### src/rtl/fb_pkg.sv
// fb_pkg: shared types and helpers for the flattened-butterfly route-compute stage.
//   fb_dim_order_e  - which dimension is resolved first
//   fb_flit_type_e  - {head, tail} flit classification
//   fb_rc_state_e   - route-compute FSM states
//   fb_outport_idx  - dimension-ordered output port index for a destination
package fb_pkg;

  typedef enum logic {
    DimOrd0First = 1'b0,
    DimOrd1First = 1'b1
  } fb_dim_order_e;

  typedef enum logic [1:0] {
    FlitBody   = 2'b00,
    FlitTail   = 2'b01,
    FlitHead   = 2'b10,
    FlitSingle = 2'b11
  } fb_flit_type_e;

  typedef enum logic [1:0] {
    StIdle   = 2'd0,
    StRouted = 2'd1,
    StDrop   = 2'd2
  } fb_rc_state_e;

  // Ports 0..R-2 reach the other dim0 routers (own coordinate skipped), ports R-1..R+C-3 the
  // other dim1 routers, and R+C-2 is the local ejection port.
  function automatic int unsigned fb_outport_idx(input int unsigned d0, input int unsigned d1,
                                                 input int unsigned cur0, input int unsigned cur1,
                                                 input int unsigned r, input int unsigned c,
                                                 input fb_dim_order_e order);
    int unsigned p0;
    int unsigned p1;
    int unsigned idx;
    p0  = (d0 < cur0) ? d0 : d0 - 1;
    p1  = (r - 1) + ((d1 < cur1) ? d1 : d1 - 1);
    idx = r + c - 2;
    if (order == DimOrd0First) begin
      if (d0 != cur0)      idx = p0;
      else if (d1 != cur1) idx = p1;
    end else begin
      if (d1 != cur1)      idx = p1;
      else if (d0 != cur0) idx = p0;
    end
    return idx;
  endfunction

endpackage

### src/rtl/fb_flit_fifo.sv
// fb_flit_fifo: DEPTH-entry flit buffer holding {head, tail, dest, data}.
//   i_push/i_pop      - write/read requests; ignored when full/empty respectively
//   i_head..i_data    - flit written on push
//   o_head..o_data    - flit at the FIFO head (undefined while empty)
//   o_full/o_empty    - occupancy flags
// Push and pop in the same cycle are both honoured; there is no bypass path.
module fb_flit_fifo #(
  parameter int unsigned DEPTH  = 2,
  parameter int unsigned DATA_W = 32,
  parameter int unsigned DEST_W = 4
) (
  input  logic              clk,
  input  logic              rst_n,
  input  logic              i_push,
  input  logic              i_pop,
  input  logic              i_head,
  input  logic              i_tail,
  input  logic [DEST_W-1:0] i_dest,
  input  logic [DATA_W-1:0] i_data,
  output logic              o_head,
  output logic              o_tail,
  output logic [DEST_W-1:0] o_dest,
  output logic [DATA_W-1:0] o_data,
  output logic              o_full,
  output logic              o_empty
);

  localparam int unsigned PW = $clog2(DEPTH);
  localparam int unsigned EW = 2 + DEST_W + DATA_W;

  logic [EW-1:0] r_mem [DEPTH];
  // Pointers carry one extra wrap bit to tell full from empty.
  logic [PW:0]   r_wr_ptr;
  logic [PW:0]   r_rd_ptr;
  logic          w_push;
  logic          w_pop;
  logic [EW-1:0] w_rd_entry;

  assign o_empty = (r_wr_ptr == r_rd_ptr);
  assign o_full  = (r_wr_ptr[PW] != r_rd_ptr[PW]) &&
                   (r_wr_ptr[PW-1:0] == r_rd_ptr[PW-1:0]);
  assign w_push  = i_push & ~o_full;
  assign w_pop   = i_pop & ~o_empty;

  always_ff @(posedge clk or negedge rst_n) begin
    if (!rst_n) begin
      r_wr_ptr <= '0;
      r_rd_ptr <= '0;
    end else begin
      if (w_push) r_wr_ptr <= r_wr_ptr + 1'b1;
      if (w_pop)  r_rd_ptr <= r_rd_ptr + 1'b1;
    end
  end

  always_ff @(posedge clk) begin
    if (w_push) r_mem[r_wr_ptr[PW-1:0]] <= {i_head, i_tail, i_dest, i_data};
  end

  assign w_rd_entry                       = r_mem[r_rd_ptr[PW-1:0]];
  assign {o_head, o_tail, o_dest, o_data} = w_rd_entry;

endmodule

### src/rtl/fb_route_stage.sv
// fb_route_stage: per-input-port route-compute stage of a flattened-butterfly router.
//   clk, rst_n                    - clock, async active-low reset
//   in_valid/in_ready             - flit input handshake
//   in_head/in_tail/in_dest/in_data - input flit fields; dest = {d1, d0}, used on head only
//   request_vec                   - one-hot output port request to the switch allocator
//   out_valid/out_ready           - flit output handshake (out_ready = allocator grant)
//   out_head/out_tail/out_data    - FIFO-head flit fields
//   err_o                         - one-cycle pulse per bad destination or headless flit
// The route is computed once per packet from the head flit and held until the tail leaves.
module fb_route_stage
  import fb_pkg::*;
#(
  parameter int unsigned NODE_PER_ROW = 4,
  parameter int unsigned NODE_PER_COL = 4,
  parameter int unsigned CURR_DIM0    = 1,
  parameter int unsigned CURR_DIM1    = 1,
  parameter int unsigned DIM_ORDER    = 0,
  parameter int unsigned DATA_W       = 32,
  parameter int unsigned DEPTH        = 2
) (
  input  logic                                                   clk,
  input  logic                                                   rst_n,
  input  logic                                                   in_valid,
  output logic                                                   in_ready,
  input  logic                                                   in_head,
  input  logic                                                   in_tail,
  input  logic [$clog2(NODE_PER_ROW)+$clog2(NODE_PER_COL)-1:0]   in_dest,
  input  logic [DATA_W-1:0]                                      in_data,
  output logic [NODE_PER_ROW+NODE_PER_COL-2:0]                   request_vec,
  input  logic                                                   out_ready,
  output logic                                                   out_valid,
  output logic                                                   out_head,
  output logic                                                   out_tail,
  output logic [DATA_W-1:0]                                      out_data,
  output logic                                                   err_o
);

  localparam int unsigned D0W      = $clog2(NODE_PER_ROW);
  localparam int unsigned D1W      = $clog2(NODE_PER_COL);
  localparam int unsigned DESTID_W = D0W + D1W;
  localparam int unsigned OUTPORT  = NODE_PER_ROW + NODE_PER_COL - 1;
  localparam int unsigned OPW      = $clog2(OUTPORT);
  localparam fb_dim_order_e Order  = (DIM_ORDER != 0) ? DimOrd1First : DimOrd0First;

  fb_rc_state_e        r_state;
  logic [OPW-1:0]      r_route;

  logic                w_push;
  logic                w_pop;
  logic                w_full;
  logic                w_empty;
  logic                w_fifo_head;
  logic                w_fifo_tail;
  logic [DESTID_W-1:0] w_fifo_dest;
  logic [DATA_W-1:0]   w_fifo_data;
  logic [D0W-1:0]      w_d0;
  logic [D1W-1:0]      w_d1;
  logic                w_dest_ok;
  logic [OPW-1:0]      w_route_idx;
  fb_flit_type_e       w_ftype;
  logic                w_out_valid;
  logic                w_err;

  // Held at 0 through reset so no flit is accepted while the FIFO is being cleared.
  assign in_ready = rst_n & ~w_full;
  assign w_push   = in_valid & in_ready;

  fb_flit_fifo #(
    .DEPTH  (DEPTH),
    .DATA_W (DATA_W),
    .DEST_W (DESTID_W)
  ) u_fifo (
    .clk     (clk),
    .rst_n   (rst_n),
    .i_push  (w_push),
    .i_pop   (w_pop),
    .i_head  (in_head),
    .i_tail  (in_tail),
    .i_dest  (in_dest),
    .i_data  (in_data),
    .o_head  (w_fifo_head),
    .o_tail  (w_fifo_tail),
    .o_dest  (w_fifo_dest),
    .o_data  (w_fifo_data),
    .o_full  (w_full),
    .o_empty (w_empty)
  );

  assign w_d0        = w_fifo_dest[D0W-1:0];
  assign w_d1        = w_fifo_dest[DESTID_W-1:D0W];
  // Non-power-of-two dimensions leave encodable coordinates with no router behind them.
  assign w_dest_ok   = (32'(w_d0) < NODE_PER_ROW) && (32'(w_d1) < NODE_PER_COL);
  assign w_route_idx = OPW'(fb_outport_idx(32'(w_d0), 32'(w_d1), CURR_DIM0, CURR_DIM1,
                                           NODE_PER_ROW, NODE_PER_COL, Order));
  assign w_ftype     = fb_flit_type_e'({w_fifo_head, w_fifo_tail});
  assign w_out_valid = (r_state == StRouted) & ~w_empty;

  always_comb begin
    w_pop = 1'b0;
    w_err = 1'b0;
    unique case (r_state)
      StIdle: begin
        if (!w_empty) begin
          case (w_ftype)
            FlitHead, FlitSingle: begin
              // A good head stays in the FIFO; it leaves once the route is locked.
              if (!w_dest_ok) begin
                w_err = 1'b1;
                w_pop = w_fifo_tail;
              end
            end
            default: begin
              w_err = 1'b1;
              w_pop = 1'b1;
            end
          endcase
        end
      end
      StRouted: w_pop = w_out_valid & out_ready;
      StDrop:   w_pop = ~w_empty;
      default:  w_pop = 1'b0;
    endcase
  end

  always_ff @(posedge clk or negedge rst_n) begin
    if (!rst_n) begin
      r_state <= StIdle;
      r_route <= '0;
    end else begin
      unique case (r_state)
        StIdle: begin
          if (!w_empty && w_fifo_head) begin
            if (w_dest_ok) begin
              r_route <= w_route_idx;
              r_state <= StRouted;
            end else if (!w_fifo_tail) begin
              r_state <= StDrop;
            end
          end
        end
        StRouted: if (w_pop && w_fifo_tail) r_state <= StIdle;
        StDrop:   if (w_pop && w_fifo_tail) r_state <= StIdle;
        default:  r_state <= StIdle;
      endcase
    end
  end

  assign out_valid   = w_out_valid;
  assign out_head    = w_fifo_head;
  assign out_tail    = w_fifo_tail;
  assign out_data    = w_fifo_data;
  assign request_vec = w_out_valid ? ({{(OUTPORT-1){1'b0}}, 1'b1} << r_route) : '0;
  assign err_o       = w_err;

endmodule
### config.mk
export PLATFORM = ihp-sg13g2
export DESIGN_NAME = fb_route_stage
export DESIGN_NICKNAME = d
export VERILOG_FILES = /design/src/rtl/fb_pkg.sv /design/src/rtl/fb_flit_fifo.sv /design/src/rtl/fb_route_stage.sv
export SDC_FILE = /design/constraint.sdc
export NUM_CORES = 1
export LEC_CHECK = 0
export ABC_AREA = 1
export BUFFER_PORTS_ARGS = -buffer_cell sg13g2_buf_2
export CORE_MARGIN = 24
export CORE_UTILIZATION = 60
export DETAILED_ROUTE_END_ITERATION = 10
export PLACE_DENSITY = 0.85
export SETUP_SLACK_MARGIN = 0.2
export SYNTH_ARGS = -nofsm -noshare
export SYNTH_HDL_FRONTEND = slang
export SYNTH_HIERARCHICAL = 1
export SYNTH_SLANG_ARGS = --single-unit
### constraint.sdc
create_clock -name clk -period 2.4 [get_ports clk]
set_input_delay 0.12 -clock clk [delete_from_list [all_inputs] [get_ports clk]]
set_output_delay 0.12 -clock clk [all_outputs]
set_load 0.005 [all_outputs]
==> results.md, run 1 <==
| Item | Reported |
|---|---|
| Result of the run | finished with violations |
| Failing checks | max-fanout violations |
| Horizontal die dimension | 161 um |
| Setup violations, final | 0 |
| Area fraction in compound gates after synthesis | 1.08% |
| Area of the core region | 12400 um2 |
| RSZ-0062 raised after global routing | false |
| CTS buffer count | 17 |
| Portion of synthesized cell area occupied by the leading cell type | 53.4% |
| Vias in the first global route | 3956 |
| Total number of H-tree levels | 4 |
| Startpoint kind of the worst setup timing path | flop |
| Series of cell instances along the critical path | xnor2_1 > nand2_1 > inv_1 > nor2b_1 > and2_1 > buf_1 > buf_1 > buf_1 > buf_1 > nand4_1 > nand2_1 |
| Count of buffers added by post-CTS timing repair for setup | 0 |
| Boundary Pins | 86 |
| DIE AREA | 26000 um2 |
| Simple-gate share of the synthesized area | 28.8% |
| Post-synthesis sequential element count | 84 |
| Total grt overflow | 0 |
| Worst Hold Slack | 0.0583 ns |
| Class of the worst hold path | in -> reg |
| Source of the critical timing path | u_fifo/r_rd_ptr[0]$_DFFE_PN0P_ |
| Peak clock frequency supported by timing | 0.515 GHz |
| Syn_area_per_cell | 17.0 um2 |
| Largest net degree at the start of global routing | 17 |
| Most frequent CP cell | sg13g2_buf_1 |
| Metal2 usage in global routing | 24.0% |
| Class of the most critical setup path | reg -> reg |
| Vias per Instance | 5.66 |
| Number of antenna diodes | 0 |
| Most used routing layer | Metal2 |
| DRC violation count after routing | 0 |
| Worst endpoint required time | 2.61 ns |
| CP Capture Type | flop |
| Fraction of layout cells with a size suffix above 1 | 15.7% |
| Drt first-iter violations | 289 |
| Worst vdd rail ir drop | 6.64 mV |
| Multiplexer share of the synthesized area | 8.95% |
| Clock Sink Count | 84 |
| Crit Reg-Reg Startpoint | u_fifo/r_rd_ptr[0]$_DFFE_PN0P_ |
| Clk_skew | 0.00446 ns |
| Number of warnings issued by yosys | 4 |
| Combinational family with the most area after synthesis | simple AND/OR/NAND/NOR gates |
| Remaining number of nets flagged by the antenna check after routing | 0 |
| CTS tree | done |
| Global placer's final weighted congestion | 0.540 |
| Area Overhead vs Synth | 30.8% |
| Synth area leaders | sg13g2_dfrbpq_1 (53%), sg13g2_nand2_1 (15%), sg13g2_nand4_1 (11%) |
| Metal3 track demand over resource | 12.7% |
| Post-synthesis sequential area ratio | 53.4% |
| Rows | 29 |
| Max capacitance violation total | 0 |
| Leakage | 220 nW |
| Delay of the slowest cell on the worst path | 0.27 ns |
| Number of nets in the finished design | 725 |
| Global-route wire length before repair | 26.4 mm |
| Root buffer cell | sg13g2_buf_4 |
| Total Power Consumption | 6.03 mW |
| DR pass1 iterations | 5 |
| Layout fillers | 477 |
| Slew margin rel. | 89.4% |
| Cells after Synth | 454 |
| Final wirelength | 16.6 mm |
| Final Max Slew Viols | 0 |
| Master of the slowest instance on the critical path | sg13g2_dfrbpq_1 |
| Area of the mapped netlist | 7700 um2 |
| Fin crit share | 80.9% |
| Origin of the worst min-delay path | out_ready |
| Worst Path Arrival | 2.15 ns |
| Worst-Margin Slew | 0.266 ns |
| Max-fanout violation count | 1 |
| Power Dens Cells | 599 nW/um2 |
| IO Port Bufs | 85 |
| Clock slew at the register clock pins of the worst setup and hold paths | 0.04 ns |
| Sequential cell area | 4120 um2 |
| Count of endpoints failing hold in the final timing report | 0 |
| Cell type contributing the most total cell area after synthesis | sg13g2_dfrbpq_1 |
| Setup tns final | 0 ns |
| Hpwl dp | 12.4 mm |
| Fraction of synthesized cell area in xor and xnor cells | 1.32% |
| Multi-input combinational cell area | 3090 um2 |
| Worst skew pair latency | 0.33 ns |
| Chip Height | 161 um |
| Initial antenna violation count | 0 |
| Average wire length per cell after detail routing | 24.0 um |
| Number of unique standard cell types used by synthesis | 26 |
| DR vias | 3920 |
| Minimum clock period after layout | 1.94 ns |
| Starting density of the core | 62.0% |
| Well-tap cell count | 0 |
| Total routing resource utilization after global routing | 8.85% |
| Register-to-register setup slack | 0.46 ns |
| Metal4 routing resource usage after global routing | 0.0695% |
| Fin util | 81.1% |
| Highest fanout seen on the critical path | 8 |
| Maximum buffer depth of the clock tree | 2 |
[worst max-delay path, delay by kind of cell (launching register included)]
kind / cells / cell delay, ns
flip-flops: 1 / 0.27
AND/OR/NAND/NOR: 5 / 0.66
buffers and inverters: 5 / 0.73
XOR/XNOR: 1 / 0.16
[flip-flops by register name (all words and copies together) (netlist names)]
| signal | flops |
|---|---|
| r_route | 3 |
| r_state | 1 |
| u_fifo/r_mem | 76 |
| u_fifo/r_rd_ptr | 2 |
| u_fifo/r_wr_ptr | 2 |
[cells in the final DEF (no fill, tap or decap)]
master / instances
sg13g2_nor2_2: 2
sg13g2_tiehi: 76
sg13g2_mux2_1: 38
sg13g2_inv_2: 1
sg13g2_nor3_1: 8
sg13g2_nand4_1: 76
sg13g2_inv_1: 23
sg13g2_dfrbpq_1: 84
sg13g2_and2_1: 1
sg13g2_buf_1: 53
sg13g2_or2_1: 1
sg13g2_dlygate4sd3_1: 38
sg13g2_xnor2_1: 4
sg13g2_buf_8: 16
sg13g2_a22oi_1: 1
sg13g2_buf_2: 85
sg13g2_nand2b_2: 1
sg13g2_nor2b_1: 2
sg13g2_o21ai_1: 5
sg13g2_xor2_1: 3
sg13g2_nor2_1: 3
sg13g2_nand2_1: 163
sg13g2_inv_4: 1
sg13g2_a21oi_1: 3
sg13g2_nand3_1: 2
sg13g2_nand2_2: 2
sg13g2_buf_4: 1
[report_power, final]
part / switching, mW / internal, mW
Combinational: 1.19 / 0.955
Sequential: 0.233 / 2.76
Clock: 0.366 / 0.517
Total: 1.79 / 4.24
[synth_stat cells]
cell	count
sg13g2_dfrbpq_1	84
sg13g2_nor2b_1	2
sg13g2_buf_8	4
sg13g2_tiehi	1
sg13g2_a21oi_1	3
sg13g2_buf_4	5
sg13g2_nor3_1	8
sg13g2_nand2_2	2
sg13g2_mux2_1	38
sg13g2_nand2b_2	1
sg13g2_a22oi_1	1
sg13g2_nand2_1	163
sg13g2_nand3_1	2
sg13g2_xnor2_1	4
sg13g2_nor2_1	3
sg13g2_or2_1	1
sg13g2_inv_1	11
sg13g2_buf_1	27
sg13g2_o21ai_1	5
sg13g2_nor2_2	2
sg13g2_buf_2	5
sg13g2_and2_1	1
sg13g2_xor2_1	3
sg13g2_inv_2	1
sg13g2_inv_4	1
sg13g2_nand4_1	76
[metal layers]
layer   up-vias  routed length (um)
Metal3      170                6690
Metal2     1738                9120
Metal4        0                 796
Metal1     2012                   -
Metal5        -                   0
[repair_timing]
| action | CTS | global route |
|---|---|---|
| gates resized for setup | 0 | 0 |
| hold buffers | 37 | 1 |
| hold endpoints to repair | 71 | 1 |
[metrics by stage]
stage          std cells  area, um2  worst slack (ns)
3_3_place_gp         626       8990             0.704
2_1_floorplan        529       8240             0.744
4_1_cts              692      10100             0.497
6_report             693      10100             0.458
5_1_grt              693      10100             0.276
3_5_place_dp         626       8990             0.529
[final timing paths]
kind | to | depth (start not counted)
worst max-delay path | u_fifo/r_mem[0][23]$_DFFE_PP_ | 11
worst min-delay path | r_state[0]$_DFFE_PN0P_ | 4
worst max register to register | u_fifo/r_mem[0][23]$_DFFE_PP_ | 11
worst min register to register | u_fifo/r_mem[0][31]$_DFFE_PP_ | 2
max in group asynchronous | r_route[0]$_DFFE_PN0P_ | 2
min in group asynchronous | u_fifo/r_wr_ptr[1]$_DFFE_PN0P_ | 2
[layout make-up]
| type | instances | share of cell area, % |
|---|---|---|
| Clock buffer | 17 | 3.89 |
| Clock inverter | 12 | 0.649 |
| Inverter | 13 | 0.775 |
| Timing Repair Buffer | 176 | 17.6 |
| Sequential cell | 84 | 40.9 |
| Tie cell | 76 | 5.48 |
| Multi-Input combinational cell | 315 | 30.7 |
[cells by family (layout without fill, tap and decap cells)]
logic type | count (synthesis) | in the layout
xor gates and xnor gates | 7 | 7
AOI/OAI and AO/OA | 9 | 9
buffers and inverters | 54 | 218
other | 1 | 76
DFF | 84 | 84
and+or+nand+nor | 261 | 261
muxes | 38 | 38
Power figures use the tool's default switching activity.
==> run 2: changes to the inputs <==
--- a/config.mk
+++ b/config.mk
@@ -8,9 +8,9 @@
 export ABC_AREA = 1
 export BUFFER_PORTS_ARGS = -buffer_cell sg13g2_buf_2
 export CORE_MARGIN = 24
-export CORE_UTILIZATION = 60
+export CORE_UTILIZATION = 50
 export DETAILED_ROUTE_END_ITERATION = 10
-export PLACE_DENSITY = 0.85
+export PLACE_DENSITY = 0.75
 export SETUP_SLACK_MARGIN = 0.2
 export SYNTH_ARGS = -nofsm -noshare
 export SYNTH_HDL_FRONTEND = slang
==> constraint.sdc (replaced) <==
create_clock -name clk -period 1.75 [get_ports clk]
set_input_delay 0.0875 -clock clk [delete_from_list [all_inputs] [get_ports clk]]
set_output_delay 0.0875 -clock clk [all_outputs]
set_load 0.005 [all_outputs]
==> run 2 against run 1 <==
The run still ends with max-fanout violations unresolved. Non-clock buffer count grew 6. Global-route usage shrank 1.4 points. Critical path depth shrank 1. First-iteration DRC count shrank 30%. Worst setup slack lost 0.14 ns. Combinational power grew 40%. Flip-flop and latch count is the same. Cell area grew 1.3%. Register-to-register slack lost 0.14 ns. Clock power grew 37%. Power grew 38%.
==> results.md, run 2 (same netlist as run 1, synthesis figures left out) <==
| Item | Reported | Delta |
|---|---|---|
| Area Overhead vs Synth | 32.5% |  |
| Number of nets in the finished design | 731 | +0.83% |
| Delay-heaviest family, CP | simple AND/OR/NAND/NOR gates |  |
| RSZ-0062 raised after global routing | true |  |
| Metal4 WL | 457 um | -43% |
| Vias per Instance | 5.44 | -3.9% |
| Total routing resource utilization after global routing | 7.43% | -1.4 points |
| Sw Ratio | 28.9% | -0.76 points |
| Total number of H-tree levels | 4 | unchanged |
| Worst Path Arrival | 1.65 ns | -0.50 ns |
| Leakage | 360 nW | +64% |
| Worst skew pair latency | 0.33 ns | about the same |
| Well-tap cell count | 0 | unchanged |
| Starting density of the core | 51.4% | -11 points |
| Root buffer cell | sg13g2_buf_4 |  |
| Largest net degree at the start of global routing | 17 | unchanged |
| Global-route wire length before repair | 25.3 mm | -4.2% |
| DRC violation count after routing | 0 | unchanged |
| Total grt overflow | 0 | unchanged |
| Most common library cell in the layout ignoring fill and taps | sg13g2_nand2_1 |  |
| Global placer's final weighted congestion | 0.507 | -6.3% |
| Area of the core region | 15000 um2 | +21% |
| Reg2reg path depth | 10 | -1 |
| Count of endpoints failing hold in the final timing report | 0 | unchanged |
| CP Capture Type | flop |  |
| Failing checks | max-fanout violations |  |
| Result of the run | finished with violations |  |
| Clock slew at the register clock pins of the worst setup and hold paths | 0.03 ns | about the same |
| Fin crit share | 82.1% | +1.2 points |
| Seq pwr share | 49.2% | -0.5 points |
| Power Dens Cells | 814 nW/um2 | +36% |
| Max capacitance violation total | 0 | unchanged |
| Worst endpoint required time | 1.96 ns | -0.65 ns |
| DR vias | 3800 | -3.1% |
| Commonest cells after routing, fill and taps aside | sg13g2_nand2_1 (163), sg13g2_buf_2 (94), sg13g2_dfrbpq_1 (84) |  |
| Boundary Pins | 86 | unchanged |
| Hpwl dp | 12.1 mm | -2.5% |
| DR pass1 iterations | 5 | unchanged |
| Total buffers and inverters traversed by the critical path | 4 | -1 |
| CTS tree | done |  |
| DIE AREA | 29600 um2 | +14% |
| Flip-flop count of the largest register after layout | 76 | unchanged |
| Origin of the worst min-delay path | in_valid |  |
| Max-fanout violation count | 1 | unchanged |
| Peak clock frequency supported by timing | 0.696 GHz | +35% |
| Slew margin rel. | 89.7% | +0.28 points |
| Capture instance of the worst register-to-register path | u_fifo/r_mem[0][25]$_DFFE_PP_ |  |
| Instance count along the most critical hold path | 5 | +1 |
| Horizontal die dimension | 172 um | +6.7% |
| Worst-Margin Slew | 0.259 ns | -0.00696 ns |
| Startpoint kind of the worst setup timing path | flop |  |
| Placed Cells | 630 | +0.64% |
| Crit Reg-Reg Startpoint | u_fifo/r_rd_ptr[1]$_DFFE_PN0P_ |  |
| IO Port Bufs | 85 | unchanged |
| Rows | 32 | +10% |
| Minimum clock period after layout | 1.44 ns | -0.505 ns |
| CTS buffer count | 17 | unchanged |
| WL Metal3 | 6.71 mm | +0.22% |
| Vias in the first global route | 4049 | +2.4% |
| Class of the worst hold path | in -> reg |  |
| Fraction of layout cells with a size suffix above 1 | 18.0% | +2.3 points |
| Worst vdd rail ir drop | 16.9 mV | +150% |
| Clock Sink Count | 84 | unchanged |
| Delay of the slowest cell on the worst path | 0.21 ns | -0.06 ns |
| Master of the slowest instance on the critical path | sg13g2_dfrbpq_1 |  |
| Drt first-iter violations | 201 | -30% |
| Maximum buffer depth of the clock tree | 2 | unchanged |
| Power dissipated by switching net loads | 2.40 mW | +34% |
| Highest fanout seen on the critical path | 8 | unchanged |
| CP Depth | 10 | -1 |
| Setup violations, final | 0 | unchanged |
| Final instance count without filler cells | 699 | +0.87% |
| Average wire length per cell after detail routing | 22.5 um | -6.2% |
| Final wirelength | 15.7 mm | -5.4% |
| Series of cell instances along the critical path | xor2_1 > nand2_1 > inv_1 > nor2b_1 > and2_2 > buf_2 > buf_1 > buf_2 > nand4_1 > nand2_1 |  |
| Combinational share of power | 36.2% | +0.6 points |
| Metal2 layer wirelength in the final routing | 8.54 mm | -6.3% |
| Initial antenna violation count | 0 | unchanged |
| Total internal power | 5.90 mW | +39% |
| Clk_skew | 0.00525 ns | +0.000789 ns |
| Class of the most critical setup path | reg -> reg |  |
| Register-to-register setup slack | 0.31 ns | -0.14 ns |
| Final Max Slew Viols | 0 | unchanged |
| Remaining number of nets flagged by the antenna check after routing | 0 | unchanged |
| Clock network fraction of design power | 14.6% | about the same |
| Setup tns final | 0 ns | unchanged |
| Hold Crit Endpoint | u_fifo/r_mem[0][32]$_DFFE_PP_ |  |
| Chip Height | 172 um | +6.7% |
| Number of antenna diodes | 0 | unchanged |
## run 2: cell count changes in the layout (fill, tap and decap cells not counted)
cell,change
sg13g2_buf_2,+9
sg13g2_buf_1,-11
sg13g2_buf_8,+1
sg13g2_dlygate4sd3_1,+1
sg13g2_and2_2,+1
sg13g2_buf_4,+6
sg13g2_and2_1,-1
## run 2: worst min-delay path, cell delays in order
cell and delay [ns]:
sg13g2_buf_2 0.06, sg13g2_and2_2 0.11, sg13g2_buf_2 0.11, sg13g2_nand4_1 0.05
sg13g2_nand2_1 0.05
## run 2: final cells by class
cell class,instances,area [um2]
Tie cell,76,552
Clock buffer,17,392
Multi-Input combinational cell,315,3090
Clock inverter,12,65.3
Inverter,13,78.0
Fill cell,735,4780
Timing Repair Buffer,182,1910
Sequential cell,84,4120
## run 2: per-layer routing
layer   global-route usage, %  share of wire (%)
Metal5                      0                  0
Metal2                   19.1                 54
Metal3                   11.4                 43
Metal4                 0.0308                2.9
## run 2: what timing repair did
item                                    4_1_cts  5_1_grt
pin swaps                                     1        0
setup buffers                                 1        0
endpoints found under the hold margin        77        0
resized for setup                             6       12
endpoints found under the setup margin       42       57
hold buffers                                 39        0
## run 2: worst max path at each step
stage                                              start                            end  slack [ns]
after floorplan           u_fifo/r_wr_ptr[0]$_DFFE_PN0P_  u_fifo/r_mem[0][10]$_DFFE_PP_        0.22
after global placement    u_fifo/r_rd_ptr[1]$_DFFE_PN0P_  u_fifo/r_mem[1][19]$_DFFE_PP_        0.13
after detailed placement  u_fifo/r_rd_ptr[1]$_DFFE_PN0P_  u_fifo/r_mem[1][19]$_DFFE_PP_        0.09
after CTS                 u_fifo/r_rd_ptr[0]$_DFFE_PN0P_                   out_data[16]        0.21
after global routing      u_fifo/r_rd_ptr[1]$_DFFE_PN0P_  u_fifo/r_mem[1][28]$_DFFE_PP_        0.19
final                     u_fifo/r_rd_ptr[1]$_DFFE_PN0P_  u_fifo/r_mem[0][25]$_DFFE_PP_        0.31
## run 2: power groups by stage
stage / sequential, mW / combinational (mW) / clock [mW]
floorplan: 4.02 / 1.97 / 0
global placement: 4.10 / 2.80 / 0
detailed placement: 4.12 / 2.89 / 0
CTS: 4.09 / 2.98 / 1.24
global route: 4.15 / 3.38 / 1.30
finish: 4.09 / 3.00 / 1.21
## run 2: metrics by stage
step	area [um2]	total power, mW	setup WS [ns]	hold slack, ns	utilization, %
finish	10200	8.30	0.313	0.172	68.1
global placement	9040	6.90	0.135	0.274	60.3
detailed placement	9040	7.01	0.0918	0.278	60.3
CTS	10200	8.31	0.208	0.187	67.9
floorplan	8270	5.99	0.219	0.185	-
global route	10200	8.84	0.189	0.172	68.1
